**src/rtl/uart_pkg.sv**
```systemverilog
// Shared UART timing constants and the arbiter state type.
package uart_pkg;

    localparam int unsigned UART_CLKS_PER_BIT = 435;
    localparam int unsigned UART_FRAME_BITS   = 15;
    localparam int unsigned UART_FRAME_CLKS   = UART_CLKS_PER_BIT * UART_FRAME_BITS;

    typedef enum logic {IDLE, WAIT} arb_state_t;

endpackage

```
**src/rtl/uart_rr_pick.sv**
```systemverilog
// Combinational round-robin picker: first eligible index after last_id, wrapping.
module uart_rr_pick #(
    parameter int unsigned N_REQ = 4
) (
    input  logic [N_REQ-1:0]         eligible,
    input  logic [$clog2(N_REQ)-1:0] last_id,
    output logic                     valid,
    output logic [$clog2(N_REQ)-1:0] winner
);
    localparam int unsigned ID_W = $clog2(N_REQ);

    int idx;

    always_comb begin
        valid  = 1'b0;
        winner = '0;
        idx    = 0;
        for (int off = 1; off <= int'(N_REQ); off++) begin
            idx = (int'(last_id) + off) % int'(N_REQ);
            if (!valid && eligible[idx[ID_W-1:0]]) begin
                valid  = 1'b1;
                winner = idx[ID_W-1:0];
            end
        end
    end

endmodule

```
**src/rtl/uart_tx_arb.sv**
```systemverilog
// Round-robin arbiter sharing one UART transmitter, with byte pacing and packet lock.
module uart_tx_arb
    import uart_pkg::*;
#(
    parameter int unsigned N_REQ       = 4,
    // Frame length plus a small guard so a new frame never overlaps the stop bits.
    parameter int unsigned BYTE_CYCLES = UART_FRAME_CLKS + 75,
    parameter int unsigned LOCK_CYCLES = 100000
) (
    input  logic                     clk,
    input  logic                     rst,
    input  logic [N_REQ-1:0]         req,
    input  logic [8*N_REQ-1:0]       data,
    input  logic [N_REQ-1:0]         last,
    output logic [N_REQ-1:0]         ack,
    output logic                     transmit,
    output logic [7:0]               data_tx,
    output logic                     busy,
    output logic [$clog2(N_REQ)-1:0] grant_id,
    output logic                     locked,
    output logic                     lock_err
);
    localparam int unsigned ID_W  = $clog2(N_REQ);
    localparam int unsigned TMR_W = $clog2(BYTE_CYCLES);
    localparam int unsigned LCK_W = $clog2(LOCK_CYCLES + 1);

    arb_state_t       state;
    logic [TMR_W-1:0] timer;
    logic [LCK_W-1:0] lock_cnt;
    logic [N_REQ-1:0] owner_mask;
    logic [N_REQ-1:0] eligible;
    logic [N_REQ-1:0] win_onehot;
    logic             pick_valid;
    logic [ID_W-1:0]  winner;
    logic [7:0]       bytes [N_REQ];

    for (genvar g = 0; g < N_REQ; g++) begin : g_bytes
        assign bytes[g] = data[8*g +: 8];
    end

    always_comb begin
        owner_mask           = '0;
        owner_mask[grant_id] = 1'b1;
        eligible             = locked ? (req & owner_mask) : req;
        win_onehot           = '0;
        win_onehot[winner]   = 1'b1;
    end

    uart_rr_pick #(
        .N_REQ (N_REQ)
    ) u_pick (
        .eligible (eligible),
        .last_id  (grant_id),
        .valid    (pick_valid),
        .winner   (winner)
    );

    always_ff @(posedge clk or posedge rst) begin
        if (rst) begin
            state    <= IDLE;
            timer    <= '0;
            lock_cnt <= '0;
            ack      <= '0;
            transmit <= 1'b0;
            data_tx  <= 8'h00;
            busy     <= 1'b0;
            grant_id <= ID_W'(N_REQ - 1);
            locked   <= 1'b0;
            lock_err <= 1'b0;
        end else begin
            ack      <= '0;
            transmit <= 1'b0;
            lock_err <= 1'b0;
            case (state)
                IDLE: begin
                    if (pick_valid) begin
                        state    <= WAIT;
                        ack      <= win_onehot;
                        transmit <= 1'b1;
                        data_tx  <= bytes[winner];
                        busy     <= 1'b1;
                        grant_id <= winner;
                        locked   <= ~last[winner];
                        timer    <= TMR_W'(BYTE_CYCLES - 1);
                        lock_cnt <= '0;
                    end else if (locked) begin
                        // No pick while locked means the owner's req is low.
                        if (lock_cnt == LCK_W'(LOCK_CYCLES - 1)) begin
                            locked   <= 1'b0;
                            lock_err <= 1'b1;
                            lock_cnt <= '0;
                        end else begin
                            lock_cnt <= lock_cnt + 1'b1;
                        end
                    end else begin
                        lock_cnt <= '0;
                    end
                end
                WAIT: begin
                    if (timer == '0) begin
                        state <= IDLE;
                        busy  <= 1'b0;
                    end else begin
                        timer <= timer - 1'b1;
                    end
                end
                default: state <= IDLE;
            endcase
        end
    end

endmodule
```
**config.mk**
```make
export PLATFORM = ihp-sg13g2
export DESIGN_NAME = uart_tx_arb
export DESIGN_NICKNAME = d
export VERILOG_FILES = /design/src/rtl/uart_pkg.sv /design/src/rtl/uart_rr_pick.sv /design/src/rtl/uart_tx_arb.sv
export SDC_FILE = /design/constraint.sdc
export NUM_CORES = 1
export LEC_CHECK = 0
export BUFFER_PORTS_ARGS = -buffer_cell sg13g2_buf_2
export CAP_MARGIN = 20
export CORE_UTILIZATION = 23
export DETAILED_ROUTE_END_ITERATION = 8
export PLACE_DENSITY = 0.48
export SLEW_MARGIN = 20
export SYNTH_ARGS = -nofsm -noshare
export SYNTH_HDL_FRONTEND = slang
export SYNTH_SLANG_ARGS = --single-unit
```
**constraint.sdc**
```tcl
create_clock -name clk -period 1.2 [get_ports clk]
set_input_delay 0.06 -clock clk [delete_from_list [all_inputs] [get_ports clk]]
set_output_delay 0.06 -clock clk [all_outputs]
set_load 0.01 [all_outputs]
```
=== Yosys cells after proc, flatten, opt, wreduce, memory -nomap -nowiden ===
Index checks and enable logic that the tools add are counted.

* Bits of input ports: 42
* Word-level logic and storage cells: 93
* Output and inout bits: 18
* Register bits after elaboration: 49

* Bitwise operators: 4
* Reductions and logical operators: 12
* Order comparisons: 9
* Mux-type cells: 48
* Eq/ne operators: 4
* Add/subtract/negate cells: 6

{| class="wikitable"
|+ Operators with widths
! cell !! number
|-
| $mux 17 || 3
|-
| $mux 13 || 2
|-
| $pmux 13 s2 || 1
|-
| $mux 1 || 23
|-
| $lt 2x3->1 const B || 6
|-
| $add 17x1->17 const B || 1
|-
| $eq 17x17->1 const B || 1
|-
| $bmux 8 s2 || 1
|-
| $mux 8 || 2
|-
| $logic_not 13->1 || 1
|-
| $sub 13x1->13 const B || 1
|-
| $mux 4 || 3
|-
| $bmux 1 s2 || 5
|-
| $mux 2 || 4
|-
| $reduce_and 2->1 || 3
|-
| $logic_and 1x1->1 || 5
|-
| $add 2x1->2 const B || 2
|-
| $add 2x2->2 const B || 2
|-
| $and 4x4->4 || 1
|-
| $demux 1 s2 || 2
|-
| $ge 2x1->1 const B || 2
|-
| $ne 2x2->1 const B || 2
|-
| $pmux 1 s2 || 2
|-
| $ge 3x3->1 const B || 1
|-
| other kinds (4) || 7
|}

=== Longest topological paths before layout ===
Gate-level depths: netlist of run 1.

* Depth after elaboration: 24
* Gate-level depth with buffers: 10

=== By module ===
From an unflattened synthesis of run 1, not the netlist that was laid out.

* Cell total of the unflattened synthesis: 280
* Area, all modules: 4942.2 um^2

{| class="wikitable"
|+ By module, submodules not included
! module !! times used !! seq. area each (um^2) !! cells each !! area each (um^2)
|-
| uart_tx_arb || 1 || 2400.5 || 265 || 4793.5
|-
| uart_rr_pick || 1 || 0.0 || 15 || 148.7
|}

=== Least setup slack after synthesis of run 1 ===
Ideal clock, no wire load.

* Path type: flip-flop to flip-flop
* Start: reg timer[0]
* End: reg timer[0]
* Data arrival time: 1.140 ns
* Clock period less this slack: 1.263 ns
* Slack: -0.063 ns
* Required time: 1.078 ns
* Stages on the path, launching flop included: 9
* Buffers on the path: 2
* Cells stage by stage: dfrbpq_1 > or4_1 > buf_4 > nor3_2 > nand3b_1 > o21ai_1 > buf_4 > inv_4 > mux2_1

* Word-level cells in the longest chain between the ends: 3

{| class="wikitable"
|+ Ends and longest elaborated chain
! item !! RTL line !! text
|-
| start: declaration || uart_tx_arb.sv:28 || <nowiki>logic [TMR_W-1:0] timer;</nowiki>
|-
| start signal: assignment || uart_tx_arb.sv:84 || <nowiki>timer <= TMR_W'(BYTE_CYCLES - 1);</nowiki>
|-
| start signal: assignment || uart_tx_arb.sv:104 || <nowiki>timer <= timer - 1'b1;</nowiki>
|-
| $sub 13x1->13 / $logic_not 13->1 (equally long branches) || uart_tx_arb.sv:104, uart_tx_arb.sv:100 ||
|-
| $mux 13 / $ne 2x2->1 (equally long branches) || - ||
|-
| $pmux 13 s2 / $reduce_and 2->1 (equally long branches) || - ||
|}

Parallel ways exist; a longest one is shown, timed or not. The select of a mux whose other input is x is not followed.
A chain may end at the register's enable or synchronous reset.

=== Worst setup path after layout of run 1 ===
* Start: reg grant_id[0]
* End: reg lock_cnt[16]

* Word-level cells in the longest chain between the ends: 19

{| class="wikitable"
|+ Ends and longest elaborated chain
! item !! RTL line !! text
|-
| start: declaration || uart_tx_arb.sv:19 || <nowiki>output logic [$clog2(N_REQ)-1:0] grant_id,</nowiki>
|-
| start signal: assignment || uart_tx_arb.sv:67 || <nowiki>grant_id <= ID_W'(N_REQ - 1);</nowiki>
|-
| start signal: assignment || uart_tx_arb.sv:82 || <nowiki>grant_id <= winner;</nowiki>
|-
| $lt 2x3->1 (implied by the code) / $ge 2x1->1 (equally long branches) || uart_tx_arb.sv:43 || <nowiki>owner_mask[grant_id] = 1'b1;</nowiki>
|-
| $logic_and 1x1->1 (implied by the code) || uart_tx_arb.sv:43 ||
|-
| $mux 1 (implied by the code) || uart_tx_arb.sv:43 ||
|-
| $demux 1 s2 || uart_tx_arb.sv:43 ||
|-
| $and 4x4->4 || uart_tx_arb.sv:44 || <nowiki>eligible = locked ? (req & owner_mask) : req;</nowiki>
|-
| $mux 4 || uart_tx_arb.sv:44 ||
|-
| $bmux 1 s2 || uart_rr_pick.sv:20 || <nowiki>if (!valid && eligible[idx[ID_W-1:0]]) begin</nowiki>
|-
| $mux 1 (implied by the code) || uart_rr_pick.sv:20 ||
|-
| (+3 left out) || - ||
|-
| $mux 1 || uart_rr_pick.sv:20 ||
|-
| $logic_not 1->1 || uart_rr_pick.sv:20 ||
|-
| $logic_and 1x1->1 || uart_rr_pick.sv:20 ||
|-
| $mux 1 || uart_rr_pick.sv:20 ||
|-
| $logic_not 1->1 || uart_rr_pick.sv:20 ||
|-
| $logic_and 1x1->1 || uart_rr_pick.sv:20 ||
|-
| $mux 1 (*) || uart_rr_pick.sv:20 ||
|-
| $mux 17 (*) || uart_tx_arb.sv:76 || <nowiki>if (pick_valid) begin</nowiki>
|-
| end signal: assignment || uart_tx_arb.sv:93 || <nowiki>lock_cnt <= lock_cnt + 1'b1;</nowiki>
|-
| end: declaration || uart_tx_arb.sv:29 || <nowiki>logic [LCK_W-1:0] lock_cnt;</nowiki>
|}

Mark *: on every way between the ends. The rest lies on a longest branch, timed or not. The select of a mux whose other input is x is not followed.

==> run_results.csv, run 1 <==
group,metric,value,unit
drt,metal3WireLength,5.089,mm
synth,synthDistinctLibCells,35,
finish,post-route-util,30.64,%
sta,maxSlewHeadroom,90.77,%
clock_tree,htreeDepth,3,
sta,setup_ws,-12.70,ps
critical_path,path_cells,"mux2_1, a22oi_1, buf_2, nand3_1, buf_4, nor2_2, nand4_1, o21ai_1",
critical_path,critical_path_class,"reg2reg",
clock_tree,clkTransAtPathRegs,30,ps
critical_path,critPathRequiredTime,1250,ps
finish,syn2layout_area_growth,30.71,%
finish,antenna_cells,0,
floorplan,io_pins,60,
critical_path,start_kind,"flop",
synth,synth_area_per_cell,16.71,µm²
drt,drtAntennaViolNets,0,
drt,drt-metal2-wl,4.988,mm
critical_path,crit_family,"simple AND/OR/NAND/NOR gates",
critical_path,r2r_end,"lock_cnt[16]$_DFFE_PP0N_",
status,violations,"setup timing",
floorplan,dieArea,0.03264,mm²
place,dpl_cell_area,0.005897,mm²
flow_run,cap_viol_max_count,0,
synth,syn_area,0.004881,mm²
finish,multiInputGateArea,0.002264,mm²
clock_tree,cts_buffers,9,
hold_path,min_path_type,"in2reg",
sta,period_share,101.1,%
drt,wl_metal4,188,µm
place,io_buffers,59,
sta,slew_viol_final,0,
status,status,"complete, but fails checks",
hold_path,worst_hold_path.endpoint,"locked$_DFFE_PP0N_",
finish,fin_nets,474,
drt,dr.pass1.iters,4,
hold_path,min_path_cells,4,
sta,skew,2.965,ps
synth,synth_ff_type,"dfrbpq_1",
critical_path,path_max_fanout,6,
pwr,p_leak,936.6,nW
drt,drt_iter0_markers,158,
critical_path,endpoint_kind,"flop",
critical_path,r2r_start,"grant_id[0]$_DFFE_PP1P_",
synth,ys_seq_elements,49,
grt,grt_max_degree,9,
drt,highest_layer,"Metal4",
drt,post_drt_via_cell_ratio,5.641,
critical_path,worstRegToRegCells,8,
finish,drive_gt1_share,26.32,%
drt,drt_wl_total,10.27,mm
grt,first_global_vias,2715,
critical_path,crit_path_top_delay_cell,"dfrbpq_2",
floorplan,die_w,180.7,µm
sta,setup_viol,2,
finish,stdcell_area,0.006379,mm²
sta,rsz0062_at_grt,"yes",
grt,globalRouteOverflowTotal,0,
grt,grt_pass1_wl,16.33,mm
floorplan,n_tap_cell,0,
synth,seq_area_frac_synth,49.19,%
pwr,power,0.004130,W
grt,grt_use_total,4.332,%
sta,clock.fmax,824.6,MHz
critical_path,max_stage_delay,200,ps
synth,syn-num-nets,334,
clock_tree,clock-root-buffer,"buf_8",
place,dp_hpwl,8.184,mm
drt,vias,2465,
drt,wl_per_cell,23.49,µm
pwr,vdd_drop_max,9.256,mV
grt,grt_antenna_before_repair,0,
clock_tree,clock-sinks,49,
floorplan,initial_core_util,23.44,%
drt,drc,0,
clock_tree,clk_latency,180,ps
sta,hold_viol,0,
critical_path,crit_buf_inv,2,
sta,worstMarginPinSlew,231.5,ps
pwr,power_density,647.5,mW/mm²
sta,drv_fanout,0,
place,place_congestion,0.5871,
critical_path,crit_arrival,1260,ps
critical_path,timing.reg2reg.setup_slack,-10,ps
synth,synth_warnings,1,
synth,synthCells,292,
finish,num-fill-cells,1400,
floorplan,row_count,38,
finish,seq_area,0.002408,mm²
clock_tree,clk_path_buf_depth,2,
hold_path,min-delay-start,"last[3]",
floorplan,core-area,0.02082,mm²
sta,layout_min_cycle_time,1213,ps
place,dp_slack,-58.77,ps
clock_tree,hold_buffers,0,
floorplan,fp.dieH,180.7,µm
clock_tree,tritoncts,"done",
-- worst register-to-register path, stage delays in order, from the launching register on --
cell and delay [ps]:
dfrbpq_2 200, mux2_1 160, a22oi_1 100, buf_2 120, nand3_1 90, buf_4 100, nor2_2 140, nand4_1 120
o21ai_1 60
-- Yosys cell counts (all sizes together) (4+ instances only) --
master  count  area, µm²
nor2b      11      99.79
a21oi      11      110.7
nor3       11      114.3
inv        25      147.0
nand2b      4      36.29
nand4       7      76.20
a21o        4      52.62
dfrbpq     49       2400
a22oi      19      206.1
buf        11      125.2
nand3      15      136.1
o21ai      35      317.5
nand2      19      137.9
nor2       20      148.8
mux2       19      344.7
xor2        8      116.1
xnor2       7      101.6
-- cell usage in the layout (no fill, tap or decap), types with 5 or more instances in the layout --
cell | synthesis | final
buf_8 | 1 | 18
a21oi_1 | 9 | 7
buf_2 | 4 | 69
buf_1 | 3 | 60
nand2_1 | 19 | 18
mux2_1 | 19 | 19
o21ai_1 | 35 | 35
inv_1 | 23 | 30
xnor2_1 | 7 | 7
nor3_2 | 2 | 6
nor3_1 | 9 | 5
nor2_1 | 19 | 17
nand4_1 | 7 | 7
xor2_1 | 8 | 8
dfrbpq_1 | 49 | 45
a22oi_1 | 19 | 19
nor2b_1 | 11 | 11
nand3_1 | 15 | 15
-- cell type report --
cell class / instances / area share [%]
repair buffers: 140 / 20.42
multi-input cells: 207 / 35.49
flip-flops and latches: 49 / 37.74
clock buffers: 9 / 3.328
inverters: 25 / 2.418
clock inverters: 7 / 0.5973
-- how the worst max path moves through the flow --
stage	startpoint	end	slack, ps	depth (start not counted)
after detailed placement	grant_id[0]$_DFFE_PP1P_	data_tx[3]$_DFFE_PP0P_	-60	7
after CTS	grant_id[0]$_DFFE_PP1P_	lock_cnt[16]$_DFFE_PP0N_	-4	8
after global placement	grant_id[0]$_DFFE_PP1P_	data_tx[1]$_DFFE_PP0P_	-20	8
after floorplan	timer[0]$_DFFE_PP0P_	timer[0]$_DFFE_PP0P_	-30	8
final	grant_id[0]$_DFFE_PP1P_	lock_cnt[16]$_DFFE_PP0N_	-10	8
after global routing	grant_id[0]$_DFFE_PP1P_	lock_cnt[16]$_DFFE_PP0N_	-110	8
-- flip-flops by register name, indices dropped and copies added, names as in the netlist --
| name | count |
|---|---|
| ack | 4 |
| timer | 13 |
| lock_err | 1 |
| busy | 1 |
| state | 1 |
| transmit | 1 |
| grant_id | 2 |
| locked | 1 |
| data_tx | 8 |
| lock_cnt | 17 |
-- metal layers --
| layer | vias to the layer above | global-route usage (%) |
|---|---|---|
| Metal3 | 35 | 7.859 |
| Metal5 | - | 0 |
| Metal4 | 0 | 0.02735 |
| Metal1 | 1351 | - |
| Metal2 | 1079 | 9.586 |
-- report_power, final --
part / switching (W) / total [W] / internal [W]
Sequential: 0.0000619 / 0.00248 / 0.00242
Clock: 0.000424 / 0.000995 / 0.000570
Combinational: 0.000296 / 0.000656 / 0.000359
-- timing repair --
action	4_1_cts	5_1_grt
pin swaps	5	28
gates cloned	0	0
resized for setup	6	19
setup buffers	2	9
endpoints found under the setup margin	13	30
-- metrics by stage --
| stage | TNS (ps) | std cells | hold slack [ps] |
|---|---|---|---|
| CTS | -6.109 | 428 | 124.6 |
| finish | -19.45 | 437 | 131.4 |
| global placement | -58.53 | 410 | 290.8 |
| detailed placement | -273.3 | 410 | 290.8 |
| floorplan | -129.3 | 292 | 226.1 |
| global route | -1822 | 437 | 146.0 |
-- kinds of logic after synthesis --
kind of cell | count (synthesis) | synth area share (%)
flip-flops | 49 | 49.19
XOR/XNOR | 15 | 4.462
buffers and inverters | 36 | 5.577
multiplexers | 19 | 7.064
AND/OR/NAND/NOR | 103 | 19.33
AO/OA/AOI/OAI | 70 | 14.37
Note: power is estimated with default switching activity, not from simulation.
==> run 2, diff against run 1 <==
--- a/config.mk
+++ b/config.mk
@@ -10,6 +10,7 @@
 export CORE_UTILIZATION = 23
 export DETAILED_ROUTE_END_ITERATION = 8
 export PLACE_DENSITY = 0.48
+export SETUP_SLACK_MARGIN = 0.15
 export SLEW_MARGIN = 20
 export SYNTH_ARGS = -nofsm -noshare
 export SYNTH_HDL_FRONTEND = slang
==> run_results.csv, run 2 (synthesis results as in run 1) <==
group,metric,value,unit
status,status,"complete, but fails checks",
status,violations,"setup timing",
finish,reg_top3,"lock_cnt x17, timer x13, data_tx x8",
hold_path,min_path_type,"in2reg",
pwr,vdd_drop_max,6.703,mV
critical_path,endpoint_kind,"flop",
sta,drv_fanout,0,
drt,dr.pass1.iters,4,
pwr,p_leak,922.5,nW
sta,skew,3.077,ps
critical_path,path_max_fanout,4,
drt,drt-metal2-wl,5.327,mm
drt,drc,0,
finish,top_register,"lock_cnt",
drt,wl_per_cell,23.67,µm
drt,drt_wl_total,10.63,mm
drt,vias,2536,
floorplan,dieArea,0.03264,mm²
finish,multiInputGateArea,0.002315,mm²
clock_tree,clock-root-buffer,"buf_8",
grt,grt_pass1_wl,17.12,mm
finish,num-fill-cells,1396,
grt,grt_antenna_before_repair,0,
critical_path,crit_arrival,1290,ps
critical_path,critical_path_class,"reg2reg",
sta,layout_min_cycle_time,1235,ps
grt,grt_max_degree,9,
place,io_buffers,59,
sta,maxSlewHeadroom,91.33,%
sta,hold_viol,0,
critical_path,crit_family,"compound AO/OA/AOI/OAI gates",
finish,seq_area,0.002415,mm²
drt,metal3WireLength,5.120,mm
critical_path,max_stage_delay,200,ps
floorplan,initial_core_util,23.44,%
drt,post_drt_via_cell_ratio,5.648,
finish,antenna_cells,0,
floorplan,core-area,0.02082,mm²
critical_path,critPathRequiredTime,1260,ps
critical_path,crit_path_top_delay_cell,"dfrbpq_2",
sta,rsz0062_at_grt,"yes",
drt,wl_metal4,179,µm
clock_tree,cts_buffers,9,
flow_run,cap_viol_max_count,0,
finish,fin_nets,486,
sta,period_share,102.9,%
place,place_congestion,0.5960,
critical_path,start_kind,"flop",
critical_path,cp_common_cell,"a22oi_1",
clock_tree,hold_buffers,0,
grt,grt_use_total,4.505,%
floorplan,io_pins,60,
grt,globalRouteOverflowTotal,0,
sta,clock.fmax,809.5,MHz
floorplan,n_tap_cell,0,
clock_tree,htreeDepth,3,
clock_tree,clk_path_buf_depth,2,
finish,drive_gt1_share,31.63,%
drt,drt_iter0_markers,163,
clock_tree,clock-sinks,49,
finish,layout_common_cells,"buf_2, buf_1, dfrbpq_1",
sta,setup_ws,-35.30,ps
sta,hold_ws,130.9,ps
place,dp_hpwl,7.995,mm
clock_tree,clkTransAtPathRegs,30,ps
clock_tree,tritoncts,"done",
floorplan,die_w,180.7,µm
floorplan,fp.dieH,180.7,µm
grt,first_global_vias,2756,
critical_path,crit_buf_inv,2,
finish,post-route-util,31.67,%
sta,worstMarginPinSlew,217.3,ps
sta,slew_viol_final,0,
floorplan,row_count,38,
finish,layout_commonest_cell,"buf_2",
finish,largest_reg_flops,17,
sta,setup_viol,5,
critical_path,path_cells,"mux2_1, a22oi_1, a21o_2, inv_4, and3_1, buf_2, a22oi_1, o21ai_1",
pwr,power_density,631.7,mW/mm²
drt,drtAntennaViolNets,0,
finish,syn2layout_area_growth,35.09,%
clock_tree,clk_latency,180,ps
==> run 2: changes by cell type in the layout (fill, tap and decap cells not counted), moves of 3 or more <==
cell	before	now
buf_1	60	63
dfrbpq_2	4	8
nor2_1	17	8
dfrbpq_1	45	41
nand2_1	18	15
nand2_2	1	4
nor2_2	3	12
buf_2	69	76
==> run 2: worst paths after layout <==
path,from,end,slack (ps),depth (start not counted)
worst max-delay path,grant_id[0]$_DFFE_PP1P_,data_tx[3]$_DFFE_PP0P_,-40,8
worst min-delay path,last[3],locked$_DFFE_PP0N_,130,4
worst max register to register,grant_id[0]$_DFFE_PP1P_,data_tx[3]$_DFFE_PP0P_,-40,8
worst min register to register,data_tx[1]$_DFFE_PP0P_,data_tx[1]$_DFFE_PP0P_,300,2
max in group asynchronous,rst,lock_cnt[6]$_DFFE_PP0N_,700,4
min in group asynchronous,rst,ack[3]$_DFF_PP0_,160,2
==> run 2: cell type report <==
cell class              instances  share of cell area, %
repair buffers                152                  22.10
clock inverters                 7                 0.5779
multi-input cells             207                  35.11
inverters                      25                  2.367
clock buffers                   9                  3.220
flip-flops and latches         49                  36.63
==> run 2: tightest hold or removal path: cells and delay by family <==
family	cells	cell delay, ps
and+or+nand+nor	3	150
buffers and inverters	1	50
==> run 2: power breakdown <==
part / switching (W) / total, W / internal (W)
clock: 0.000436 / 0.00101 / 0.000570
sequential: 0.0000641 / 0.00249 / 0.00242
combinational: 0.000307 / 0.000673 / 0.000367
total: 0.000806 / 0.00416 / 0.00336
==> run 2: metal layers <==
metal	part of all wire, %	GRT usage, %
Metal5	0	0
Metal4	1.7	0
Metal3	48	7.848
Metal2	50	10.42
==> run 2: timing repair <==
item / CTS / global route
pin swaps: 41 / 16
resized for setup: 34 / 18
endpoints found under the setup margin: 47 / 49
setup buffers: 24 / 8
==> run 2: metrics by stage <==
stage	cells	setup WS, ps	TNS (ps)	area (µm²)	total power, W
5_1_grt	449	-121.5	-2684	6594	0.004358
6_report	449	-35.30	-94.92	6594	0.004165
3_5_place_dp	401	-59.31	-458.6	5857	0.003119
3_3_place_gp	401	-53.12	-235.4	5857	0.003115
4_1_cts	441	-27.83	-220.8	6443	0.004181
2_1_floorplan	292	-34.91	-134.9	4952	0.002888
==> run 3, diff against run 2 <==
--- a/config.mk
+++ b/config.mk
@@ -7,9 +7,9 @@
 export LEC_CHECK = 0
 export BUFFER_PORTS_ARGS = -buffer_cell sg13g2_buf_2
 export CAP_MARGIN = 20
-export CORE_UTILIZATION = 23
+export CORE_UTILIZATION = 50
 export DETAILED_ROUTE_END_ITERATION = 8
-export PLACE_DENSITY = 0.48
+export PLACE_DENSITY = 0.85
 export SETUP_SLACK_MARGIN = 0.15
 export SLEW_MARGIN = 20
 export SYNTH_ARGS = -nofsm -noshare
==> run_results.csv, run 3 (synthesis results as in run 1) <==
group,metric,value,unit
status,status,"complete, but fails checks",
status,violations,"setup timing",
sta,maxSlewHeadroom,89.67,%
sta,period_share,115.3,%
pwr,p_comb_share,22.0,%
place,place_congestion,0.5990,
finish,fin_nets,487,
pwr,clkPwrFrac,16.6,%
place,dp_slack,-172.2,ps
critical_path,endpoint_kind,"flop",
floorplan,core-area,0.009299,mm²
finish,num-fill-cells,370,
pwr,switchingPower,0.0008597,W
pwr,switching_share,21.11,%
floorplan,io_pins,60,
critical_path,start_kind,"flop",
finish,top_register,"lock_cnt",
grt,grt_max_degree,9,
critical_path,crit_arrival,1490,ps
finish,layout_commonest_cell,"buf_2",
drt,metal3WireLength,5.010,mm
critical_path,critPathRequiredTime,1300,ps
grt,grt_pass1_wl,16.26,mm
drt,wl_metal4,1.174,mm
finish,layout_common_cells,"buf_2, buf_1, dfrbpq_1",
sta,rsz0062_at_grt,"yes",
finish,largest_reg_flops,17,
drt,drt_iter0_markers,388,
place,dp_hpwl,7.423,mm
clock_tree,htreeDepth,3,
pwr,power.internal,0.003212,W
critical_path,critical_path_class,"reg2reg",
pwr,pwr-share-seq,61.4,%
drt,drt_wl_total,12.36,mm
pwr,vdd_drop_max,7.110,mV
floorplan,die_w,133.8,µm
sta,skew,9.136,ps
critical_path,path_max_fanout,8,
clock_tree,clk_path_buf_depth,2,
sta,layout_min_cycle_time,1383,ps
grt,grt_antenna_before_repair,0,
drt,wl_per_cell,27.47,µm
drt,drt-metal2-wl,6.176,mm
floorplan,n_tap_cell,0,
grt,first_global_vias,2631,
floorplan,row_count,25,
clock_tree,clk_latency,240,ps
finish,seq_area,0.002415,mm²
finish,drive_gt1_share,34.00,%
drt,vias,2855,
sta,hold_viol,0,
clock_tree,cts_buffers,9,
sta,clock.fmax,722.9,MHz
finish,post-route-util,71.53,%
finish,reg_top3,"lock_cnt x17, timer x13, data_tx x8",
finish,syn2layout_area_growth,36.28,%
finish,multiInputGateArea,0.002339,mm²
finish,antenna_cells,0,
drt,drtAntennaViolNets,0,
flow_run,cap_viol_max_count,0,
clock_tree,clock-root-buffer,"buf_4",
grt,grt_use_total,8.107,%
sta,setup_viol,32,
grt,globalRouteOverflowTotal,0,
clock_tree,tritoncts,"done",
hold_path,min_path_type,"in2async",
sta,slew_viol_final,0,
floorplan,fp.dieH,133.8,µm
sta,drv_fanout,0,
clock_tree,clkTransAtPathRegs,60,ps
drt,drc,0,
floorplan,dieArea,0.01790,mm²
sta,setup_ws,-183.3,ps
pwr,p_leak,227.2,nW
drt,post_drt_via_cell_ratio,6.344,
critical_path,timing.reg2reg.setup_slack,-180,ps
clock_tree,clock-sinks,49,
floorplan,initial_core_util,52.49,%
drt,dr.pass1.iters,5,
pwr,power_density,612.1,mW/mm²
sta,worstMarginPinSlew,259.0,ps
place,io_buffers,59,
-- run 3: cell types whose count changed in the layout (fill, tap and decap cells not counted), moves of 3 or more --
cell / change
buf_1: -3
nor2_2: +3
buf_4: +9
nor2_1: -3
buf_8: -4
nand2_1: -3
nand2_2: +3
-- run 3: final cells by class --
cell class	instances	share of cell area (%)
inverters	25	2.237
flip-flops and latches	49	36.31
repair buffers	153	23.76
multi-input cells	207	35.16
clock inverters	7	0.5728
clock buffers	9	1.964
-- run 3: power by group through the flow --
stage,Clock [W],Combinational (W),Sequential (W)
floorplan,0,0.000369,0.00252
global placement,0,0.000576,0.00250
detailed placement,0,0.000606,0.00251
CTS,0.000674,0.000726,0.00248
global route,0.000748,0.000957,0.00251
finish,0.000677,0.000895,0.00250
-- run 3: layer usage --
layer   vias up  global-route usage (%)  share of wire [%]
Metal5        -                       0                  0
Metal1     1377                       -                  -
Metal4        0                  0.6043                9.5
Metal2     1300                   20.07                 50
Metal3      178                   12.69                 41
-- run 3: stage by stage --
step | hold slack (ps) | setup TNS (ps) | cells | power, W | instance area, µm²
finish | 83.20 | -3142 | 450 | 0.004072 | 6652
global route | 73.08 | -5581 | 450 | 0.004214 | 6652
CTS | 65.62 | -321.4 | 430 | 0.003882 | 6334
detailed placement | 288.5 | -678.8 | 394 | 0.003114 | 5788
global placement | 288.0 | -6.986 | 393 | 0.003076 | 5781
floorplan | 225.4 | -134.9 | 292 | 0.002888 | 4952
-- run 3: path summary, 6_finish.rpt --
path,start,endpoint,cells past startpoint
max,locked$_DFFE_PP0N_,data_tx[7]$_DFFE_PP0P_,9
max in group asynchronous,rst,data_tx[5]$_DFFE_PP0P_,4
min reg2reg,data_tx[5]$_DFFE_PP0P_,data_tx[5]$_DFFE_PP0P_,2
max reg2reg,locked$_DFFE_PP0N_,data_tx[7]$_DFFE_PP0P_,9
min in group clk,last[2],locked$_DFFE_PP0N_,4
min,rst,timer[11]$_DFFE_PP0P_,2
-- run 3: worst max-delay path: stages (launching register included) --
cell and delay (ps):
dfrbpq_1 200, inv_1 100, a22oi_1 120, buf_1 100
a21oi_2 100, buf_2 130, buf_8 100, mux2_1 160
a22oi_1 120, o21ai_1 100
-- run 3: timing repair --
action	4_1_cts	5_1_grt
hold buffers	0	0
pin swaps	37	26
endpoints found under the setup margin	46	49
setup buffers	20	20
gates resized for setup	44	30
